This design was run with a modified .lib file in place of the original IHP SG13G2 PDK's. Gate delays, capacitances and power were changed (see the excerpt below), so these are not the results of the original IHP SG13G2. The PDK's .lef, .gds and wire RC files are unchanged.

$ cat config.mk
export PLATFORM = ihp-sg13g2
export DESIGN_NAME = lock_code_programmer
export DESIGN_NICKNAME = d
export VERILOG_FILES = /design/src/rtl/lock_pkg.sv /design/src/rtl/prog_timeout_timer.sv /design/src/rtl/lock_code_programmer.sv
export SDC_FILE = /design/constraint.sdc
export NUM_CORES = 1
export LEC_CHECK = 0
export BUFFER_PORTS_ARGS = -buffer_cell sg13g2_buf_2
export CORE_ASPECT_RATIO = 0.6
export CORE_MARGIN = 20
export CORE_UTILIZATION = 45
export DETAILED_ROUTE_END_ITERATION = 8
export LIB_FILES = /design/modified/sg13g2_stdcell_typ_1p20V_25C.lib
export PLACE_DENSITY = 0.66
export SLEW_MARGIN = 20
export SYNTH_ARGS = -nofsm -noshare
export SYNTH_HDL_FRONTEND = slang
export SYNTH_SLANG_ARGS = --single-unit
$ cat constraint.sdc
create_clock -name clk -period 3 [get_ports clk]
set_clock_uncertainty 0.1 [all_clocks]
set_input_delay 0.6 -clock clk [delete_from_list [all_inputs] [get_ports clk]]
set_output_delay 0.6 -clock clk [all_outputs]
set_load 0.01 [all_outputs]
$ cat src/rtl/lock_pkg.sv
// Shared definitions for the combination lock and its code programmer.
// State encoding, phase codes and the factory default unlock code.
package lock_pkg;

  typedef enum logic [2:0] {
    ST_IDLE    = 3'd0,
    ST_VERIFY  = 3'd1,
    ST_NEW     = 3'd2,
    ST_CONFIRM = 3'd3,
    ST_COMMIT  = 3'd4,
    ST_FAIL    = 3'd5
  } state_t;

  localparam logic [1:0] PHASE_IDLE    = 2'd0;
  localparam logic [1:0] PHASE_VERIFY  = 2'd1;
  localparam logic [1:0] PHASE_NEW     = 2'd2;
  localparam logic [1:0] PHASE_CONFIRM = 2'd3;

  localparam int CODE_W         = 24;
  localparam int BYTES_PER_CODE = 3;

  localparam logic [CODE_W-1:0] LOCK_DEFAULT_CODE = 24'hFF00FF;

  // COMMIT and FAIL are not entry phases, so the display shows IDLE there.
  function automatic logic [1:0] phase_of(state_t s);
    case (s)
      ST_VERIFY:  return PHASE_VERIFY;
      ST_NEW:     return PHASE_NEW;
      ST_CONFIRM: return PHASE_CONFIRM;
      default:    return PHASE_IDLE;
    endcase
  endfunction

endpackage

$ cat src/rtl/prog_timeout_timer.sv
// Inactivity timer for the programming phases.
// expire fires on the edge where the count would reach TIMEOUT_CYC-1.
module prog_timeout_timer #(
  parameter int TIMEOUT_CYC = 250000000,
  parameter int TO_W        = 28
) (
  input  logic clk,
  input  logic rst,
  input  logic en,
  input  logic clr,
  output logic expire
);

  logic [TO_W-1:0] cnt;

  always_ff @(posedge clk or negedge rst) begin
    if (!rst)
      cnt <= '0;
    else if (!en || clr)
      cnt <= '0;
    else
      cnt <= cnt + TO_W'(1);
  end

  // A press in the same cycle clears the count and suppresses expiry.
  assign expire = en && !clr && (cnt == TO_W'(TIMEOUT_CYC - 2));

endmodule

$ cat src/rtl/lock_code_programmer.sv
// Writer side of the 24-bit combination lock: verify old code, enter new
// code twice, then commit it to code_out.
//
// state   | meaning
// IDLE    | waiting for prog_req
// VERIFY  | collecting the current code
// NEW     | collecting the replacement code
// CONFIRM | collecting the replacement code again
// COMMIT  | one cycle, code_out updated
// FAIL    | one cycle, mismatch or timeout reported
module lock_code_programmer
  import lock_pkg::*;
#(
  parameter logic [23:0] DEFAULT_CODE = LOCK_DEFAULT_CODE,
  parameter int          TIMEOUT_CYC  = 250000000,
  parameter int          TO_W         = 28,
  parameter int          MAX_FAILS    = 3
) (
  input  logic        clk,
  input  logic        rst,
  input  logic        btn_pulse,
  input  logic [7:0]  code_8bit,
  input  logic        prog_req,
  input  logic        prog_abort,
  output logic [23:0] code_out,
  output logic        prog_busy,
  output logic [1:0]  phase,
  output logic [1:0]  byte_idx,
  output logic        prog_done,
  output logic        prog_fail,
  output logic        prog_timeout,
  output logic        prog_locked
);

  localparam int FC_W = $clog2(MAX_FAILS + 1);

  state_t          state_q, state_d;
  logic [1:0]      idx_d;
  logic [15:0]     cap_q, cap_d;
  logic [23:0]     new_q, new_d;
  logic [23:0]     assembled;
  logic [FC_W-1:0] fail_cnt;
  logic            is_timeout;
  logic            tmr_en, tmr_expire;

  assign tmr_en    = (state_q == ST_VERIFY) || (state_q == ST_NEW) || (state_q == ST_CONFIRM);
  assign assembled = {code_8bit, cap_q};

  prog_timeout_timer #(
    .TIMEOUT_CYC(TIMEOUT_CYC),
    .TO_W       (TO_W)
  ) u_timer (
    .clk   (clk),
    .rst   (rst),
    .en    (tmr_en),
    .clr   (btn_pulse | prog_abort),
    .expire(tmr_expire)
  );

  always_comb begin
    state_d    = state_q;
    idx_d      = byte_idx;
    cap_d      = cap_q;
    new_d      = new_q;
    is_timeout = 1'b0;
    case (state_q)
      ST_IDLE: begin
        if (prog_req && !prog_locked) begin
          state_d = ST_VERIFY;
          idx_d   = 2'd0;
          cap_d   = '0;
        end
      end
      ST_VERIFY, ST_NEW, ST_CONFIRM: begin
        if (prog_abort) begin
          state_d = ST_IDLE;
          idx_d   = 2'd0;
          cap_d   = '0;
          new_d   = '0;
        end else if (tmr_expire) begin
          state_d    = ST_FAIL;
          is_timeout = 1'b1;
          idx_d      = 2'd0;
          cap_d      = '0;
        end else if (btn_pulse) begin
          if (byte_idx < 2'd2) begin
            if (byte_idx == 2'd0) cap_d[7:0]  = code_8bit;
            else                  cap_d[15:8] = code_8bit;
            idx_d = byte_idx + 2'd1;
          end else begin
            idx_d = 2'd0;
            cap_d = '0;
            case (state_q)
              ST_VERIFY: state_d = (assembled == code_out) ? ST_NEW : ST_FAIL;
              ST_NEW: begin
                new_d   = assembled;
                state_d = ST_CONFIRM;
              end
              default:   state_d = (assembled == new_q) ? ST_COMMIT : ST_FAIL;
            endcase
          end
        end
      end
      default: state_d = ST_IDLE;
    endcase
  end

  always_ff @(posedge clk or negedge rst) begin
    if (!rst) begin
      state_q      <= ST_IDLE;
      byte_idx     <= 2'd0;
      cap_q        <= '0;
      new_q        <= '0;
      code_out     <= DEFAULT_CODE;
      fail_cnt     <= '0;
      prog_locked  <= 1'b0;
      prog_busy    <= 1'b0;
      phase        <= PHASE_IDLE;
      prog_done    <= 1'b0;
      prog_fail    <= 1'b0;
      prog_timeout <= 1'b0;
    end else begin
      state_q      <= state_d;
      byte_idx     <= idx_d;
      cap_q        <= cap_d;
      new_q        <= new_d;
      prog_busy    <= (state_d != ST_IDLE);
      phase        <= phase_of(state_d);
      prog_done    <= (state_d == ST_COMMIT);
      prog_fail    <= (state_d == ST_FAIL);
      prog_timeout <= is_timeout;
      if (state_d == ST_COMMIT) begin
        code_out <= new_q;
        fail_cnt <= '0;
      end
      if (state_d == ST_FAIL) begin
        if (fail_cnt != FC_W'(MAX_FAILS)) fail_cnt <= fail_cnt + FC_W'(1);
        if (fail_cnt >= FC_W'(MAX_FAILS - 1)) prog_locked <= 1'b1;
      end
    end
  end

endmodule

$ cat ihp-sg13g2_excerpts/config.mk
# From ihp-sg13g2/config.mk (excerpt)
# The design's config.mk overrides what is set with ?=.
export DONT_USE_CELLS += \
sg13g2_lgcp_1 \
sg13g2_sighold \
sg13g2_slgcp_1 \
sg13g2_dfrbp_2
export MIN_ROUTING_LAYER    ?= Metal2
export MAX_ROUTING_LAYER    ?= Metal5
$ cat ihp-sg13g2_excerpts/tech.lef
# From ihp-sg13g2/lef/sg13g2_tech.lef (excerpt)
LAYER Metal1
  TYPE ROUTING ;
  DIRECTION HORIZONTAL ;
  PITCH 0.42 ;
  WIDTH 0.16 ;
END Metal1
LAYER Metal2
  TYPE ROUTING ;
  DIRECTION VERTICAL ;
  PITCH 0.48 ;
  WIDTH 0.20 ;
END Metal2
LAYER Metal3
  TYPE ROUTING ;
  DIRECTION HORIZONTAL ;
  PITCH 0.42 ;
  WIDTH 0.20 ;
END Metal3
LAYER Metal4
  TYPE ROUTING ;
  DIRECTION VERTICAL ;
  PITCH 0.48 ;
  WIDTH 0.20 ;
END Metal4
LAYER Metal5
  TYPE ROUTING ;
  DIRECTION HORIZONTAL ;
  PITCH 0.42 ;
  WIDTH 0.20 ;
END Metal5
# From ihp-sg13g2/lef/sg13g2_stdcell.lef (excerpt)
SITE CoreSite
  CLASS CORE ;
  SIZE 0.48 BY 3.78 ;
END CoreSite
$ cat ihp-sg13g2_excerpts/setRC.tcl
# From ihp-sg13g2/setRC.tcl (excerpt)
# Resistance in kohm and capacitance in pF, per um of wire. Final timing uses extracted values instead.
set_layer_rc -layer Metal2 -resistance 2.53519E-03 -capacitance 1.69121E-04
set_layer_rc -layer Metal3 -resistance 1.54329E-03 -capacitance 1.82832E-04
set_layer_rc -layer Metal4 -resistance 6.31424E-04 -capacitance 1.66454E-04
set_layer_rc -layer Metal5 -resistance 6.84051E-04 -capacitance 8.57431E-05
set_wire_rc -signal -resistance 2.07259E-03 -capacitance 1.73072E-04
set_wire_rc -clock -resistance 2.48603E-03 -capacitance 1.44812E-04
$ cat ihp-sg13g2_excerpts/modified/cells.lib
/* modified .lib (not the original values) */
/* An excerpt, not the whole library; the values are the modified ones that the flow read. It holds,
   for a selection of cell families, the type with the most instances after synthesis of run 1. It
   also covers part of the worst setup path after layout of run 1. Delay tables are given for some
   arcs of that path, cut to the rows and columns near its slews and loads. Where several tables fit
   an arc's edges, the slowest sets its delay; tables that set no delay on this path are left out.
   Further tables are examples, with their first few index points only. Other cells, attributes and
   tables are omitted. */
/* /design/modified/sg13g2_stdcell_typ_1p20V_25C.lib (modified) */
library (sg13g2_stdcell_typ_1p20V_25C) {
  delay_model : table_lookup;
  capacitive_load_unit (1,pf);
  leakage_power_unit : "1pW";
  time_unit : "1ns";
  voltage_unit : "1V";
  nom_voltage : 1.2;
  power_lut_template (POWER_7x7ds1) {
    variable_1 : input_transition_time;
    variable_2 : total_output_net_capacitance;
  }
  lu_table_template (TIMING_DELAY_7x7ds1) {
    variable_1 : input_net_transition;
    variable_2 : total_output_net_capacitance;
  }
  power_lut_template (passive_POWER_7x1ds1) {
    variable_1 : input_transition_time;
  }
  cell (sg13g2_a22oi_1) {
    area : 10.8486;
    cell_leakage_power : 98.5941;
    pin (Y) {
      direction : "output";
      function : "!((A1*A2)+(B1*B2))";
      timing () {
        related_pin : "A1";
        timing_sense : negative_unate;
        timing_type : combinational;
        when : "(A2 * B1)";
        cell_fall (TIMING_DELAY_7x7ds1) {
          index_1 ("0.174, 0.3294, 0.6408");
          index_2 ("0.001, 0.0234");
          values ( \
            "0.132159, 0.300193", \
            "0.171475, 0.381979", \
            "0.226402, 0.50466" \
          );
        }
      }
    }
    pin (A1) {
      direction : "input";
      capacitance : 0.00251392;
    }
    pin (A2) {
      direction : "input";
      capacitance : 0.00250751;
    }
    pin (B1) {
      direction : "input";
      capacitance : 0.00246067;
    }
    pin (B2) {
      direction : "input";
      capacitance : 0.00244247;
    }
  }
  cell (sg13g2_and2_1) {
    area : 9.072;
    cell_leakage_power : 49.5396;
    pin (X) {
      direction : "output";
      function : "(A*B)";
      timing () {
        related_pin : "A";
        timing_sense : positive_unate;
        timing_type : combinational;
        cell_rise (TIMING_DELAY_7x7ds1) {
          index_1 ("0.0186, 0.0966");
          index_2 ("0.001, 0.0234");
          values ( \
            "0.0948054, 0.193167", \
            "0.140837, 0.24059" \
          );
        }
      }
    }
    pin (A) {
      direction : "input";
      capacitance : 0.00185607;
    }
    pin (B) {
      direction : "input";
      capacitance : 0.00185137;
    }
  }
  cell (sg13g2_buf_1) {
    area : 7.2576;
    cell_leakage_power : 62.8807;
    pin (X) {
      direction : "output";
      function : "A";
      timing () {
        related_pin : "A";
        timing_sense : positive_unate;
        timing_type : combinational;
        cell_fall (TIMING_DELAY_7x7ds1) {
          index_1 ("0.174, 0.3294");
          index_2 ("0.0234, 0.039, 0.0648");
          values ( \
            "0.223946, 0.271975, 0.350878", \
            "0.266587, 0.314486, 0.393476" \
          );
        }
      }
    }
    pin (A) {
      direction : "input";
      capacitance : 0.00244446;
    }
  }
  cell (sg13g2_dfrbpq_1) {
    area : 48.9888;
    cell_leakage_power : 301.204;
    pin (Q) {
      direction : "output";
      function : "IQ";
      timing () {
        related_pin : "CLK";
        timing_sense : non_unate;
        timing_type : rising_edge;
        cell_rise (TIMING_DELAY_7x7ds1) {
          index_1 ("0.0186, 0.0966");
          index_2 ("0.001, 0.0234, 0.039");
          values ( \
            "0.192264, 0.272514, 0.325793", \
            "0.238476, 0.319433, 0.372855" \
          );
        }
      }
    }
    pin (CLK) {
      direction : "input";
      capacitance : 0.00304665;
      internal_power () {
        rise_power (passive_POWER_7x1ds1) {
          index_1 ("0.0186, 0.0966, 0.174");
          values ( \
            "0.00938978, 0.00906142, 0.00908386" \
          );
        }
      }
    }
    pin (D) {
      direction : "input";
      capacitance : 0.00156158;
    }
    pin (RESET_B) {
      direction : "input";
      capacitance : 0.00559533;
    }
    ff (IQ,IQN) {
      clear : "RESET_B'";
      clocked_on : "CLK";
      next_state : "D";
    }
  }
  cell (sg13g2_inv_1) {
    area : 5.4432;
    cell_leakage_power : 28.3514;
    pin (Y) {
      direction : "output";
      function : "!(A)";
      timing () {
        related_pin : "A";
        timing_sense : negative_unate;
        timing_type : combinational;
        cell_rise (TIMING_DELAY_7x7ds1) {
          index_1 ("0.0186, 0.0966");
          index_2 ("0.001, 0.0234, 0.039");
          values ( \
            "0.0277623, 0.114611, 0.172985", \
            "0.0537751, 0.171962, 0.232662" \
          );
        }
      }
    }
    pin (A) {
      direction : "input";
      capacitance : 0.00237998;
    }
  }
  cell (sg13g2_mux2_1) {
    area : 18.144;
    cell_leakage_power : 142.877;
    pin (X) {
      direction : "output";
      function : "(!S*A0)+(S*A1)";
      timing () {
        related_pin : "S";
        timing_sense : negative_unate;
        timing_type : combinational;
        when : "(A0 * !A1)";
        cell_rise (TIMING_DELAY_7x7ds1) {
          index_1 ("0.174, 0.3294");
          index_2 ("0.001, 0.0234");
          values ( \
            "0.215358, 0.303394", \
            "0.252689, 0.340807" \
          );
        }
      }
      internal_power () {
        related_pin : "S";
        rise_power (POWER_7x7ds1) {
          index_1 ("0.0186, 0.0966, 0.174");
          index_2 ("0.001, 0.0234, 0.039");
          values ( \
            "0.00644451, 0.00671473, 0.00673426", \
            "0.00637966, 0.00663618, 0.00667764", \
            "0.0063575, 0.00656376, 0.00660749" \
          );
        }
      }
    }
    pin (A0) {
      direction : "input";
      capacitance : 0.00236347;
    }
    pin (A1) {
      direction : "input";
      capacitance : 0.00245192;
    }
    pin (S) {
      direction : "input";
      capacitance : 0.00429276;
    }
  }
  cell (sg13g2_nand4_1) {
    area : 10.8864;
    cell_leakage_power : 51.2802;
    pin (Y) {
      direction : "output";
      function : "!(A*B*C*D)";
      timing () {
        related_pin : "C";
        timing_sense : negative_unate;
        timing_type : combinational;
        cell_fall (TIMING_DELAY_7x7ds1) {
          index_1 ("0.0186, 0.0966, 0.174");
          index_2 ("0.001, 0.0234, 0.039, 0.0648");
          values ( \
            "0.0736464, 0.239116, 0.353048, 0.541165", \
            "0.0975012, 0.267005, 0.381324, 0.569979", \
            "0.11417, 0.291248, 0.406213, 0.594936" \
          );
        }
      }
    }
    pin (A) {
      direction : "input";
      capacitance : 0.00229682;
    }
    pin (B) {
      direction : "input";
      capacitance : 0.00240827;
    }
    pin (C) {
      direction : "input";
      capacitance : 0.00242326;
    }
    pin (D) {
      direction : "input";
      capacitance : 0.00239947;
    }
  }
  cell (sg13g2_nor2_1) {
    area : 7.2576;
    cell_leakage_power : 44.7787;
    pin (Y) {
      direction : "output";
      function : "!(A+B)";
    }
    pin (A) {
      direction : "input";
      capacitance : 0.0031319;
    }
    pin (B) {
      direction : "input";
      capacitance : 0.00300663;
    }
  }
  cell (sg13g2_nor4_2) {
    area : 21.7728;
    pin (Y) {
      direction : "output";
      function : "!(A+B+C+D)";
      timing () {
        related_pin : "B";
        timing_sense : negative_unate;
        timing_type : combinational;
        cell_rise (TIMING_DELAY_7x7ds1) {
          index_1 ("0.174, 0.3294, 0.6408");
          index_2 ("0.001, 0.0468, 0.078");
          values ( \
            "0.215012, 0.622256, 0.890903", \
            "0.248001, 0.68064, 0.950733", \
            "0.287805, 0.784518, 1.06641" \
          );
        }
      }
    }
    pin (A) {
      direction : "input";
      capacitance : 0.00593165;
    }
    pin (B) {
      direction : "input";
      capacitance : 0.00588867;
    }
    pin (C) {
      direction : "input";
      capacitance : 0.00584222;
    }
    pin (D) {
      direction : "input";
      capacitance : 0.00569999;
    }
  }
  cell (sg13g2_o21ai_1) {
    area : 9.072;
    cell_leakage_power : 92.4472;
    pin (Y) {
      direction : "output";
      function : "!((A1+A2)*B1)";
      timing () {
        related_pin : "A2";
        timing_sense : negative_unate;
        timing_type : combinational;
        cell_rise (TIMING_DELAY_7x7ds1) {
          index_1 ("0.0186, 0.0966, 0.174");
          index_2 ("0.001, 0.0234");
          values ( \
            "0.068426, 0.253146", \
            "0.10284, 0.294831", \
            "0.126994, 0.33555" \
          );
        }
      }
    }
    pin (A1) {
      direction : "input";
      capacitance : 0.00252866;
    }
    pin (A2) {
      direction : "input";
      capacitance : 0.00250545;
    }
    pin (B1) {
      direction : "input";
      capacitance : 0.00240722;
    }
  }
  cell (sg13g2_or4_1) {
    area : 14.5152;
    cell_leakage_power : 70.7421;
    pin (X) {
      direction : "output";
      function : "(A+B+C+D)";
      timing () {
        related_pin : "A";
        timing_sense : positive_unate;
        timing_type : combinational;
        cell_rise (TIMING_DELAY_7x7ds1) {
          index_1 ("0.0186, 0.0966, 0.174");
          index_2 ("0.001, 0.0234");
          values ( \
            "0.066199, 0.134447", \
            "0.108417, 0.176516", \
            "0.137591, 0.2069" \
          );
        }
      }
    }
    pin (A) {
      direction : "input";
      capacitance : 0.00251021;
    }
    pin (B) {
      direction : "input";
      capacitance : 0.00242224;
    }
    pin (C) {
      direction : "input";
      capacitance : 0.00239046;
    }
    pin (D) {
      direction : "input";
      capacitance : 0.00231082;
    }
  }
  cell (sg13g2_xnor2_1) {
    area : 14.5152;
    cell_leakage_power : 103.227;
    pin (Y) {
      direction : "output";
      function : "!(A^B)";
      internal_power () {
        related_pin : "B";
        rise_power (POWER_7x7ds1) {
          index_1 ("0.0186, 0.0966, 0.174");
          index_2 ("0.001, 0.0234");
          values ( \
            "0.00469325, 0.00467374", \
            "0.00449431, 0.00458732", \
            "0.0044976, 0.00459555" \
          );
        }
      }
    }
    pin (A) {
      direction : "input";
      capacitance : 0.00416012;
    }
    pin (B) {
      direction : "input";
      capacitance : 0.00376535;
    }
  }
  cell (sg13g2_xor2_1) {
    area : 14.5152;
    pin (X) {
      direction : "output";
      function : "(A^B)";
      timing () {
        related_pin : "B";
        timing_sense : positive_unate;
        timing_type : combinational;
        when : "!A";
        cell_rise (TIMING_DELAY_7x7ds1) {
          index_1 ("0.0966, 0.174");
          index_2 ("0.001, 0.0234, 0.039");
          values ( \
            "0.177314, 0.395516, 0.545187", \
            "0.212872, 0.431201, 0.580853" \
          );
        }
      }
    }
    pin (A) {
      direction : "input";
      capacitance : 0.0042515;
    }
    pin (B) {
      direction : "input";
      capacitance : 0.00380035;
    }
  }
}
Results with the modified .lib:
Cells and area after synthesis of run 1, for the excerpt's cell types
Instances and area
  dfrbpq_1: number 105, area of all instances 5143.8 µm²
  inv_1: number 66, area of all instances 359.3 µm²
  xnor2_1: number 46, area of all instances 667.7 µm²
  mux2_1: number 40, area of all instances 725.8 µm²
  nor2_1: number 38, area of all instances 275.8 µm²
  xor2_1: number 29, area of all instances 420.9 µm²
  a22oi_1: number 26, area of all instances 282.1 µm²
  nand4_1: number 18, area of all instances 196.0 µm²
  and2_1: number 13, area of all instances 117.9 µm²
  buf_1: number 11, area of all instances 79.8 µm²
  nor4_2: number 7, area of all instances 152.4 µm²
  o21ai_1: number 6, area of all instances 54.4 µm²
  or4_1: number 5, area of all instances 72.6 µm²
  types not in the excerpt (22): number 75, area of all instances 874.5 µm²
  all cells: number 485, area of all instances 9423.0 µm²

Worst setup path after layout of run 1, arc by arc
With extracted wires. A load is pins plus wire; the timer also models wire resistance, so a delay can differ from the table's value at that load.
Start of the path
  path kind: register to register
  launch clock arrival: 0.4391 ns
Arcs
  dfrbpq_1: pins CLK -> Q, transitions rise -> rise, input wire delay 0.0000 ns, input slew 0.0456 ns, load capacitance 0.0260 pF, cell delay 0.2973 ns
  xor2_1: pins B -> X, transitions rise -> rise, input wire delay 0.0007 ns, input slew 0.1370 ns, load capacitance 0.0042 pF, cell delay 0.2272 ns
  nand4_1: pins C -> Y, transitions rise -> fall, input wire delay 0.0000 ns, input slew 0.1104 ns, load capacitance 0.0249 pF, cell delay 0.2817 ns
  nor4_2: pins B -> Y, transitions fall -> rise, input wire delay 0.0008 ns, input slew 0.2752 ns, load capacitance 0.0131 pF, cell delay 0.3486 ns
  a22oi_1: pins A1 -> Y, transitions rise -> fall, input wire delay 0.0003 ns, input slew 0.2626 ns, load capacitance 0.0063 pF, cell delay 0.2001 ns
  o21ai_1: pins A2 -> Y, transitions fall -> rise, input wire delay 0.0000 ns, input slew 0.1465 ns, load capacitance 0.0103 pF, cell delay 0.2028 ns
  nand3_1: pins B -> Y, transitions rise -> fall, input wire delay 0.0001 ns, input slew 0.1707 ns, load capacitance 0.0234 pF, cell delay 0.2351 ns
  buf_1: pins A -> X, transitions fall -> fall, input wire delay 0.0003 ns, input slew 0.2112 ns, load capacitance 0.0486 pF, cell delay 0.3107 ns
  mux2_1: pins S -> X, transitions fall -> rise, input wire delay 0.0007 ns, input slew 0.2135 ns, load capacitance 0.0036 pF, cell delay 0.2351 ns
End of the path
  data arrival time: 2.7809 ns
  data required time: 3.1922 ns
  slack: 0.4113 ns

Results with the modified .lib:
==> results of run 1 <==
[logic make-up (layout without fill, tap and decap cells)]
logic type	after synthesis	after routing	share of synthesized area [%]
simple gates	134	134	14.02
flops	105	105	54.59
buf+inv	87	170	7.182
xor+xnor	75	75	11.55
compound gates	44	44	4.957
mux	40	40	7.702
[layout by cell type, fill, tap and decap left out, types with 2 or more instances in the layout]
cell and count:
and2_1 13, xnor2_1 46, nor2_1 38, nor4_2 7, or2_1 4, buf_2 55, a22oi_1 26, nor3_1 2
and4_1 4, nand3_1 12, nand2_1 14, a21o_1 3, nor4_1 3, nand4_1 18, a21oi_1 7, dfrbpq_1 105
xor2_1 29, buf_1 32, mux2_1 40, buf_16 16, o21ai_1 6, inv_1 66, nand2b_1 7, or4_1 5
[flip-flops by register name, indices dropped and copies added (netlist names), 2 cells and up]
signal	flops
new_q	24
code_out	24
state_q	3
fail_cnt	2
byte_idx	2
u_timer.cnt	28
cap_q	16
[worst max-delay path, cell delays in order, from the launching register on]
cell	delay [ns]
dfrbpq_1	0.30
xor2_1	0.23
nand4_1	0.28
nor4_2	0.35
a22oi_1	0.20
o21ai_1	0.20
nand3_1	0.24
buf_1	0.31
mux2_1	0.24
[worst min-delay path by stage]
stage	startpoint	endpoint	cells after the start
2_1_floorplan	fail_cnt[0]	fail_cnt[0]	2
3_3_place_gp	fail_cnt[1]	fail_cnt[1]	2
3_5_place_dp	fail_cnt[1]	fail_cnt[1]	2
4_1_cts	fail_cnt[1]	fail_cnt[1]	2
5_1_grt	fail_cnt[1]	fail_cnt[1]	2
6_report	fail_cnt[1]	fail_cnt[1]	2
[final cells by class]
class                           instances  area share [%]
Multi-Input combinational cell        293           34.04
Inverter                               66           3.393
Timing Repair Buffer                   80           6.307
Sequential cell                       105           48.59
Clock buffer                           24           7.678
[stage by stage]
stage / util, % / worst slack (ns) / hold slack, ns / cell area, sq um / total power, mW
2_1_floorplan: - / 0.6947 / 0.2401 / 9424 / 2.346
5_1_grt: 53.71 / 0.1896 / 0.3130 / 10590 / 3.977
3_3_place_gp: 49.59 / 0.2231 / 0.2694 / 9774 / 2.591
6_report: 53.71 / 0.4113 / 0.2928 / 10590 / 3.830
3_5_place_dp: 49.59 / 0.1796 / 0.2714 / 9774 / 2.597
4_1_cts: 53.71 / 0.3903 / 0.2880 / 10590 / 3.855
[per-layer routing]
layer / part of all wire [%] / up-vias
Metal1: - / 1853
Metal2: 45 / 1591
Metal3: 54 / 28
Metal4: 0.76 / 0
Metal5: 0 / -
[power by group through the flow]
stage               Clock, mW  Sequential, mW  Combinational (mW)
floorplan                   0            1.95               0.399
global placement            0            2.00               0.594
detailed placement          0            2.00               0.598
CTS                      1.28            1.98               0.603
global route             1.32            1.99               0.661
finish                   1.26            1.98               0.597
==> results.sh, run 1 <==
export IMPL_numClockSinks=105
export IMPL_synthTopCellsByCount="105 x dfrbpq_1, 66 x inv_1, 46 x xnor2_1, 40 x mux2_1, 38 x nor2_1"
export IMPL_drv_fanout=1
export IMPL_r2r_start="cap_q[6]"
export IMPL_ctsHoldBuffers=0
export IMPL_first_iter_violations=128
export IMPL_grt_overflow=0
export IMPL_place_congestion=0.4885
export IMPL_p_leak_nw=428.4
export IMPL_p_per_area_nw_per_um2=361.7
export IMPL_cts_tree="done"
export IMPL_synth_seq_area_share_pct=54.59
export IMPL_multi_input_area_sq_um=3603
export IMPL_coreArea_sq_um=19710
export IMPL_route_metal4_wl_um=126
export IMPL_wl_metal2_mm=7.472
export IMPL_metal3_length_mm=8.873
export IMPL_finalNetCount=576
export IMPL_yosys_top_cells_area="dfrbpq_1 55%, mux2_1 7.7%, xnor2_1 7.1%"
export IMPL_avgSynthCellArea_sq_um=19.43
export IMPL_grt_usage_pct=6.537
export IMPL_clock_root_buffer="buf_8"
export IMPL_post_cts_resized=0
export IMPL_hold_viol=0
export IMPL_grtUsagemetal4_pct=0
export IMPL_drt_wl_total_mm=16.47
export IMPL_die_y_um=152.1
export IMPL_grt_max_degree=17
export IMPL_dp_hpwl_mm=13.01
export IMPL_port_buffer_count=45
export IMPL_ys_types=35
export IMPL_switchingPower_uw=895.4
export IMPL_critPathMaxFanout=8
export IMPL_seqPwrFrac_pct=51.6
export IMPL_grt_pass1_wl_mm=25.71
export IMPL_reg2reg_depth=8
export IMPL_clkTransAtPathRegs_ns=0.05
export IMPL_syn_area_sq_um=9424
export IMPL_grt_pass1_vias=3874
export IMPL_postRouteAntennaNets=0
export IMPL_drtPass1Iterations=4
export IMPL_vdd_drop_max_mv=13.00
export IMPL_syn_nets=498
export IMPL_regArea_sq_um=5144
export IMPL_drcViolationCount=0
export IMPL_critPathRequiredTime_ns=3.19
export IMPL_cts_path_max_buffers=2
export IMPL_htreeDepth=4
export IMPL_syn_to_final_growth_pct=12.34
export IMPL_start_util_pct=47.81
export IMPL_globalRoutemetal2Util_pct=13.22
export IMPL_yosysMostFrequentCell="dfrbpq_1"
export IMPL_synth_seq_cells=105
export IMPL_ios=46
export IMPL_cap_viol_max_count=0
export IMPL_finalSetupViolCount=0
export IMPL_use_metal3_pct=12.88
export IMPL_hp_class="reg2reg"
export IMPL_path_class="reg2reg"
export IMPL_end_kind="flop"
export IMPL_antenna_cells=0
export IMPL_max_freq_mhz=386.3
export IMPL_startpoint_type="flop"
export IMPL_grt_setup_unrepaired="false"
export IMPL_wl_per_cell_um=29.00
export IMPL_synth_top_area_share_pct=54.59
export IMPL_cts_buffers=17
export IMPL_tapCellCount=0
export IMPL_final_period_utilization_pct=86.29
export IMPL_layout_min_cycle_time_ns=2.589
export IMPL_stdcell_count=568
export IMPL_clock_latency_ns=0.44
export IMPL_drive_above_1_share_pct=14.61
export IMPL_die_area_sq_um=34500
export IMPL_busiest_layer="Metal2"
export IMPL_vias=3472
export IMPL_tightest_slew_ns=0.6694
export IMPL_place_inst=544
export IMPL_slew_headroom_pct=73.30
export IMPL_yosys_warnings=1
export IMPL_setup_tns_ns=0
export IMPL_die_w_um=226.8
export IMPL_worstPathArrival_ns=2.78
export IMPL_switching_share_pct=23.38
export IMPL_avgViaCountPerCell=6.113
export IMPL_clkPwrFrac_pct=32.8
export IMPL_antenna_found_initial=0
export IMPL_status="complete, but fails checks"
export IMPL_power_internal_mw=2.934
export IMPL_p_comb_share_pct=15.6
export IMPL_synth_top_cell_by_area="dfrbpq_1"
export IMPL_n_fill_cell=1048
export IMPL_violations="max-fanout violations"
export IMPL_reg2reg_to="code_out[15]"
export IMPL_crit_end="code_out[15]"
export IMPL_cts_setup_buffers=0
export IMPL_synthFlopType="dfrbpq_1"
export IMPL_fp_row_count=28
export IMPL_cp_startpoint="cap_q[6]"
export IMPL_r2r_slack_ns=0.41
export IMPL_drv_slew=0
export IMPL_syn_instance_count=485
Note: power is estimated with default switching activity, not from simulation.
==> inputs of run 2 (changes only) <==
--- a/config.mk
+++ b/config.mk
@@ -12,6 +12,8 @@
 export DETAILED_ROUTE_END_ITERATION = 8
 export LIB_FILES = /design/modified/sg13g2_stdcell_typ_1p20V_25C.lib
 export PLACE_DENSITY = 0.66
+export RECOVER_POWER = 25
+export SKIP_LAST_GASP = 1
 export SLEW_MARGIN = 20
 export SYNTH_ARGS = -nofsm -noshare
 export SYNTH_HDL_FRONTEND = slang
Results with the modified .lib:
==> run 2 against run 1 <==
The flow still finishes with violations (max-fanout violations). Critical path depth did not move. Maximum frequency down 0.15%. Die area stayed put. Register-to-register slack hardly changed. Wire length about the same. Sequential cell count is the same. Final area about the same. Sequential share of layout area hardly changed. Sequential power about the same. Global-route usage unchanged. Setup slack worse by 0.0038 ns. Cell count unchanged. Highest routed layer unchanged.
==> results.sh, run 2 (same netlist as run 1, synthesis figures left out) <==
export IMPL_cp_num_cells=8
export IMPL_cp_startpoint="cap_q[6]"
export IMPL_utilization_pct=53.67
export IMPL_cts_tree="done"
export IMPL_drv_fanout=1
export IMPL_total_power_mw=3.829
export IMPL_end_kind="flop"
export IMPL_switching_share_pct=23.39
export IMPL_grt_setup_unrepaired="false"
export IMPL_worstPathArrival_ns=2.78
export IMPL_cap_viol_max_count=0
export IMPL_finalNetCount=576
export IMPL_post_cts_resized=0
export IMPL_final_area_sq_um=10580
export IMPL_n_fill_cell=1049
export IMPL_antenna_found_initial=0
export IMPL_route_metal4_wl_um=125
export IMPL_routed_top_layer="Metal4"
export IMPL_crit_chain="xor2_1 -> nand4_1 -> nor4_2 -> a22oi_1 -> o21ai_1 -> nand3_1 -> buf_1 -> mux2_1"
export IMPL_largest_register="u_timer.cnt"
export IMPL_reg_top3="u_timer.cnt: 28 flops, code_out: 24 flops, new_q: 24 flops"
export IMPL_clock_root_buffer="buf_8"
export IMPL_syn_to_final_growth_pct=12.26
export IMPL_p_leak_nw=428.6
export IMPL_status="complete, but fails checks"
export IMPL_start_util_pct=47.81
export IMPL_reg2reg_depth=8
export IMPL_wl_metal2_mm=7.467
export IMPL_reg2reg_to="code_out[15]"
export IMPL_clkPwrFrac_pct=32.8
export IMPL_max_freq_mhz=385.7
export IMPL_path_delay_family="simple AND/OR/NAND/NOR gates"
export IMPL_crit_buf_inv=1
export IMPL_drt_wl_total_mm=16.47
export IMPL_grt_max_degree=17
export IMPL_switchingPower_uw=895.6
export IMPL_final_cell_mix="105 x dfrbpq_1, 66 x inv_1, 51 x buf_2"
export IMPL_vias=3479
export IMPL_setup_slack_ns=0.4075
export IMPL_port_buffer_count=45
export IMPL_slew_headroom_pct=73.27
export IMPL_critPathMaxFanout=8
export IMPL_drv_slew=0
export IMPL_path_class="reg2reg"
export IMPL_antenna_cells=0
export IMPL_htreeDepth=4
export IMPL_postRouteAntennaNets=0
export IMPL_critPathRequiredTime_ns=3.19
export IMPL_startpoint_type="flop"
export IMPL_die_w_um=226.8
export IMPL_p_comb_share_pct=15.6
export IMPL_dp_hpwl_mm=13.01
export IMPL_stdcell_count=568
export IMPL_ios=46
export IMPL_placed_area_sq_um=9774
export IMPL_coreArea_sq_um=19710
export IMPL_vdd_drop_max_mv=10.97
export IMPL_ctsHoldBuffers=0
export IMPL_wl_per_cell_um=28.99
export IMPL_r2r_slack_ns=0.41
export IMPL_violations="max-fanout violations"
export IMPL_finalSetupViolCount=0
export IMPL_p_per_area_nw_per_um2=361.9
export IMPL_crit_slowest_cell="nor4_2"
export IMPL_hold_ws_ns=0.2928
export IMPL_clock_latency_ns=0.44
export IMPL_grt_usage_pct=6.537
export IMPL_largest_reg_flops=28
export IMPL_layout_commonest_cell="dfrbpq_1"
export IMPL_hp_class="reg2reg"
export IMPL_die_y_um=152.1
export IMPL_cts_path_max_buffers=2
export IMPL_setup_tns_ns=0
export IMPL_avgViaCountPerCell=6.125
export IMPL_drtPass1Iterations=5
export IMPL_dpl_worst_slack_ns=0.1796
export IMPL_layout_min_cycle_time_ns=2.593
export IMPL_hold_viol=0
export IMPL_grt_pass1_wl_mm=25.71
export IMPL_power_internal_mw=2.933
export IMPL_cts_setup_buffers=0
export IMPL_tightest_slew_ns=0.6702
export IMPL_die_area_sq_um=34500
export IMPL_place_congestion=0.4885
export IMPL_grt_pass1_vias=3874
export IMPL_numClockSinks=105
export IMPL_seqPwrFrac_pct=51.6
export IMPL_drive_above_1_share_pct=13.91
export IMPL_clkTransAtPathRegs_ns=0.05
export IMPL_cts_buffers=17
export IMPL_place_inst=544
export IMPL_drcViolationCount=0
export IMPL_slowest_delay_ns=0.35
export IMPL_r2r_start="cap_q[6]"
export IMPL_final_period_utilization_pct=86.42
export IMPL_first_iter_violations=118
export IMPL_fp_row_count=28
export IMPL_metal3_length_mm=8.874
export IMPL_crit_end="code_out[15]"
export IMPL_grt_overflow=0
export IMPL_tapCellCount=0
-- run 2: worst min-delay path, delay by kind of cell (launching register included) --
family         cells  cell delay [ns]
AO/OA/AOI/OAI      2             0.12
flip-flops         1             0.24
-- run 2: how the worst min path moves through the flow --
stage                            from          end  depth (start not counted)
after detailed placement  fail_cnt[1]  fail_cnt[1]                          2
after floorplan           fail_cnt[0]  fail_cnt[0]                          2
after CTS                 fail_cnt[1]  fail_cnt[1]                          2
after global placement    fail_cnt[1]  fail_cnt[1]                          2
after global routing      fail_cnt[1]  fail_cnt[1]                          2
final                     fail_cnt[1]  fail_cnt[1]                          2
-- run 2: power groups by stage --
stage | Clock [mW] | Sequential, mW | Combinational (mW)
after floorplan | 0 | 1.95 | 0.399
after CTS | 1.28 | 1.98 | 0.603
after global placement | 0 | 2.00 | 0.594
after detailed placement | 0 | 2.00 | 0.598
after global routing | 1.32 | 1.99 | 0.660
final | 1.26 | 1.98 | 0.595
-- run 2: cell type report --
type	count	area (sq um)	share of cell area [%]
Sequential cell	105	5144	48.62
Multi-Input combinational cell	293	3603	34.06
Clock buffer	24	812.9	7.683
Timing Repair Buffer	80	660.4	6.242
Inverter	66	359.3	3.396
-- run 2: routing by layer --
layer	GRT usage, %	up-vias
Metal1	-	1856
Metal2	13.22	1597
Metal3	12.88	26
Metal4	0	0
Metal5	0	-
==> inputs of run 3 (changes only) <==
--- a/config.mk
+++ b/config.mk
@@ -8,10 +8,10 @@
 export BUFFER_PORTS_ARGS = -buffer_cell sg13g2_buf_2
 export CORE_ASPECT_RATIO = 0.6
 export CORE_MARGIN = 20
-export CORE_UTILIZATION = 45
+export CORE_UTILIZATION = 35
 export DETAILED_ROUTE_END_ITERATION = 8
 export LIB_FILES = /design/modified/sg13g2_stdcell_typ_1p20V_25C.lib
-export PLACE_DENSITY = 0.66
+export PLACE_DENSITY = 0.54
 export RECOVER_POWER = 25
 export SKIP_LAST_GASP = 1
 export SLEW_MARGIN = 20
Results with the modified .lib:
==> run 3 against run 2 <==
The run still ends with max-fanout violations unresolved. Register-to-register slack got worse by 0.24 ns. First-iteration DRC count down 3.4%. Setup slack worse by 0.24 ns. Critical path depth did not move. Maximum frequency fell by 8.5%. Wire length increased by 4.3%. Critical path type unchanged.
==> results.sh, run 3 (same netlist as run 1, synthesis figures left out) <==
export IMPL_path_delay_family="simple AND/OR/NAND/NOR gates"
export IMPL_drv_slew=0
export IMPL_routed_top_layer="Metal4"
export IMPL_grt_usage_pct=5.709
export IMPL_power_internal_mw=2.937
export IMPL_crit_chain="xor2_1 -> nand4_1 -> nor4_2 -> a22oi_1 -> o21ai_1 -> nand3_1 -> buf_2 -> mux2_1"
export IMPL_htreeDepth=4
export IMPL_startpoint_type="flop"
export IMPL_die_area_sq_um=42080
export IMPL_antenna_found_initial=0
export IMPL_post_cts_resized=0
export IMPL_clkPwrFrac_pct=33.0
export IMPL_p_comb_share_pct=15.7
export IMPL_syn_to_final_growth_pct=12.65
export IMPL_fp_row_count=32
export IMPL_p_per_area_nw_per_um2=362.4
export IMPL_numClockSinks=105
export IMPL_tapCellCount=0
export IMPL_clock_latency_ns=0.45
export IMPL_die_y_um=167.1
export IMPL_grt_pass1_wl_mm=26.97
export IMPL_switchingPower_uw=909.5
export IMPL_reg_top3="u_timer.cnt: 28 flops, code_out: 24 flops, new_q: 24 flops"
export IMPL_hold_start="fail_cnt[1]"
export IMPL_finalNetCount=579
export IMPL_layout_commonest_cell="dfrbpq_1"
export IMPL_critPathMaxFanout=6
export IMPL_drt_wl_total_mm=17.18
export IMPL_clock_root_buffer="buf_8"
export IMPL_cts_setup_buffers=0
export IMPL_grt_setup_unrepaired="false"
export IMPL_hold_viol=0
export IMPL_cts_tree="done"
export IMPL_cp_num_cells=8
export IMPL_largest_register="u_timer.cnt"
export IMPL_drv_fanout=1
export IMPL_first_iter_violations=114
export IMPL_start_util_pct=36.81
export IMPL_drcViolationCount=0
export IMPL_postRouteAntennaNets=0
export IMPL_vdd_drop_max_mv=4.862
export IMPL_antenna_cells=0
export IMPL_violations="max-fanout violations"
export IMPL_setup_slack_ns=0.1674
export IMPL_final_cell_mix="105 x dfrbpq_1, 66 x inv_1, 55 x buf_2"
export IMPL_vias=3459
export IMPL_largest_reg_flops=28
export IMPL_max_freq_mhz=353.0
export IMPL_finalSetupViolCount=0
export IMPL_cts_path_max_buffers=2
export IMPL_status="complete, but fails checks"
export IMPL_end_kind="flop"
export IMPL_cp_startpoint="cap_q[5]"
export IMPL_die_w_um=251.8
export IMPL_wl_per_cell_um=30.08
export IMPL_coreArea_sq_um=25600
export IMPL_layout_min_cycle_time_ns=2.833
export IMPL_clkTransAtPathRegs_ns=0.05
export IMPL_place_congestion=0.4736
export IMPL_switching_share_pct=23.64
export IMPL_cts_buffers=17
export IMPL_grt_pass1_vias=3936
export IMPL_hp_class="reg2reg"
export IMPL_grt_max_degree=17
export IMPL_drive_above_1_share_pct=14.71
export IMPL_route_metal4_wl_um=99
export IMPL_seqPwrFrac_pct=51.3
export IMPL_avgViaCountPerCell=6.058
export IMPL_dpl_worst_slack_ns=0.01835
export IMPL_min_path_cells=2
export IMPL_cap_viol_max_count=0
export IMPL_grt_overflow=0
export IMPL_tightest_slew_ns=0.4272
export IMPL_reg2reg_depth=8
export IMPL_slew_headroom_pct=82.96
export IMPL_crit_slowest_cell="nor4_2"
export IMPL_critPathRequiredTime_ns=3.20
export IMPL_slowest_delay_ns=0.44
export IMPL_path_class="reg2reg"
export IMPL_r2r_start="cap_q[5]"
export IMPL_final_period_utilization_pct=94.42
export IMPL_n_fill_cell=1547
export IMPL_drtPass1Iterations=4
export IMPL_crit_buf_inv=1
export IMPL_worstPathArrival_ns=3.03
export IMPL_setup_tns_ns=0
export IMPL_ios=46
export IMPL_metal3_length_mm=9.281
export IMPL_dp_hpwl_mm=13.63
export IMPL_port_buffer_count=45
export IMPL_p_leak_nw=677.4
export IMPL_ctsHoldBuffers=0
export IMPL_wl_metal2_mm=7.797
-- run 3: layer usage --
| layer | vias up | global-route usage [%] |
|---|---|---|
| Metal5 | - | 0 |
| Metal4 | 0 | 0 |
| Metal1 | 1857 | - |
| Metal2 | 1582 | 11.52 |
| Metal3 | 20 | 11.26 |
-- run 3: final timing paths --
check	end	slack (ns)
worst min register to register	fail_cnt[1]	0.29
worst min-delay path	fail_cnt[1]	0.29
min in group asynchronous	state_q[2]	0.72
worst max-delay path	code_out[23]	0.17
max in group asynchronous	new_q[3]	1.41
worst max register to register	code_out[23]	0.17
-- run 3: layout make-up --
class / count / area, sq um / share of cell area, %
clock buffer: 24 / 812.9 / 7.657
multi-input combinational: 293 / 3603 / 33.94
timing repair buffer: 83 / 696.7 / 6.563
inverter: 66 / 359.3 / 3.384
sequential: 105 / 5144 / 48.45
-- run 3: metrics by stage --
stage / instances / utilization [%] / cell area (sq um) / power [mW] / hold slack, ns
2_1_floorplan: 485 / - / 9424 / 2.346 / 0.2401
3_3_place_gp: 547 / 38.31 / 9809 / 2.610 / 0.2708
3_5_place_dp: 547 / 38.31 / 9809 / 2.614 / 0.2701
4_1_cts: 571 / 41.48 / 10620 / 3.885 / 0.2892
5_1_grt: 571 / 41.46 / 10620 / 4.016 / 0.3272
6_report: 571 / 41.46 / 10620 / 3.847 / 0.2938
-- run 3: power groups by stage --
stage          Sequential, mW  Combinational (mW)  Clock, mW
6_report                 1.97               0.605       1.27
5_1_grt                  1.99               0.672       1.35
4_1_cts                  1.98               0.619       1.29
3_5_place_dp             2.00               0.615          0
3_3_place_gp             2.00               0.613          0
2_1_floorplan            1.95               0.399          0
-- run 3: tightest hold or removal path, stage by stage (launching register included) --
cell      delay, ns
dfrbpq_1       0.24
a21oi_1        0.07
a21oi_1        0.05
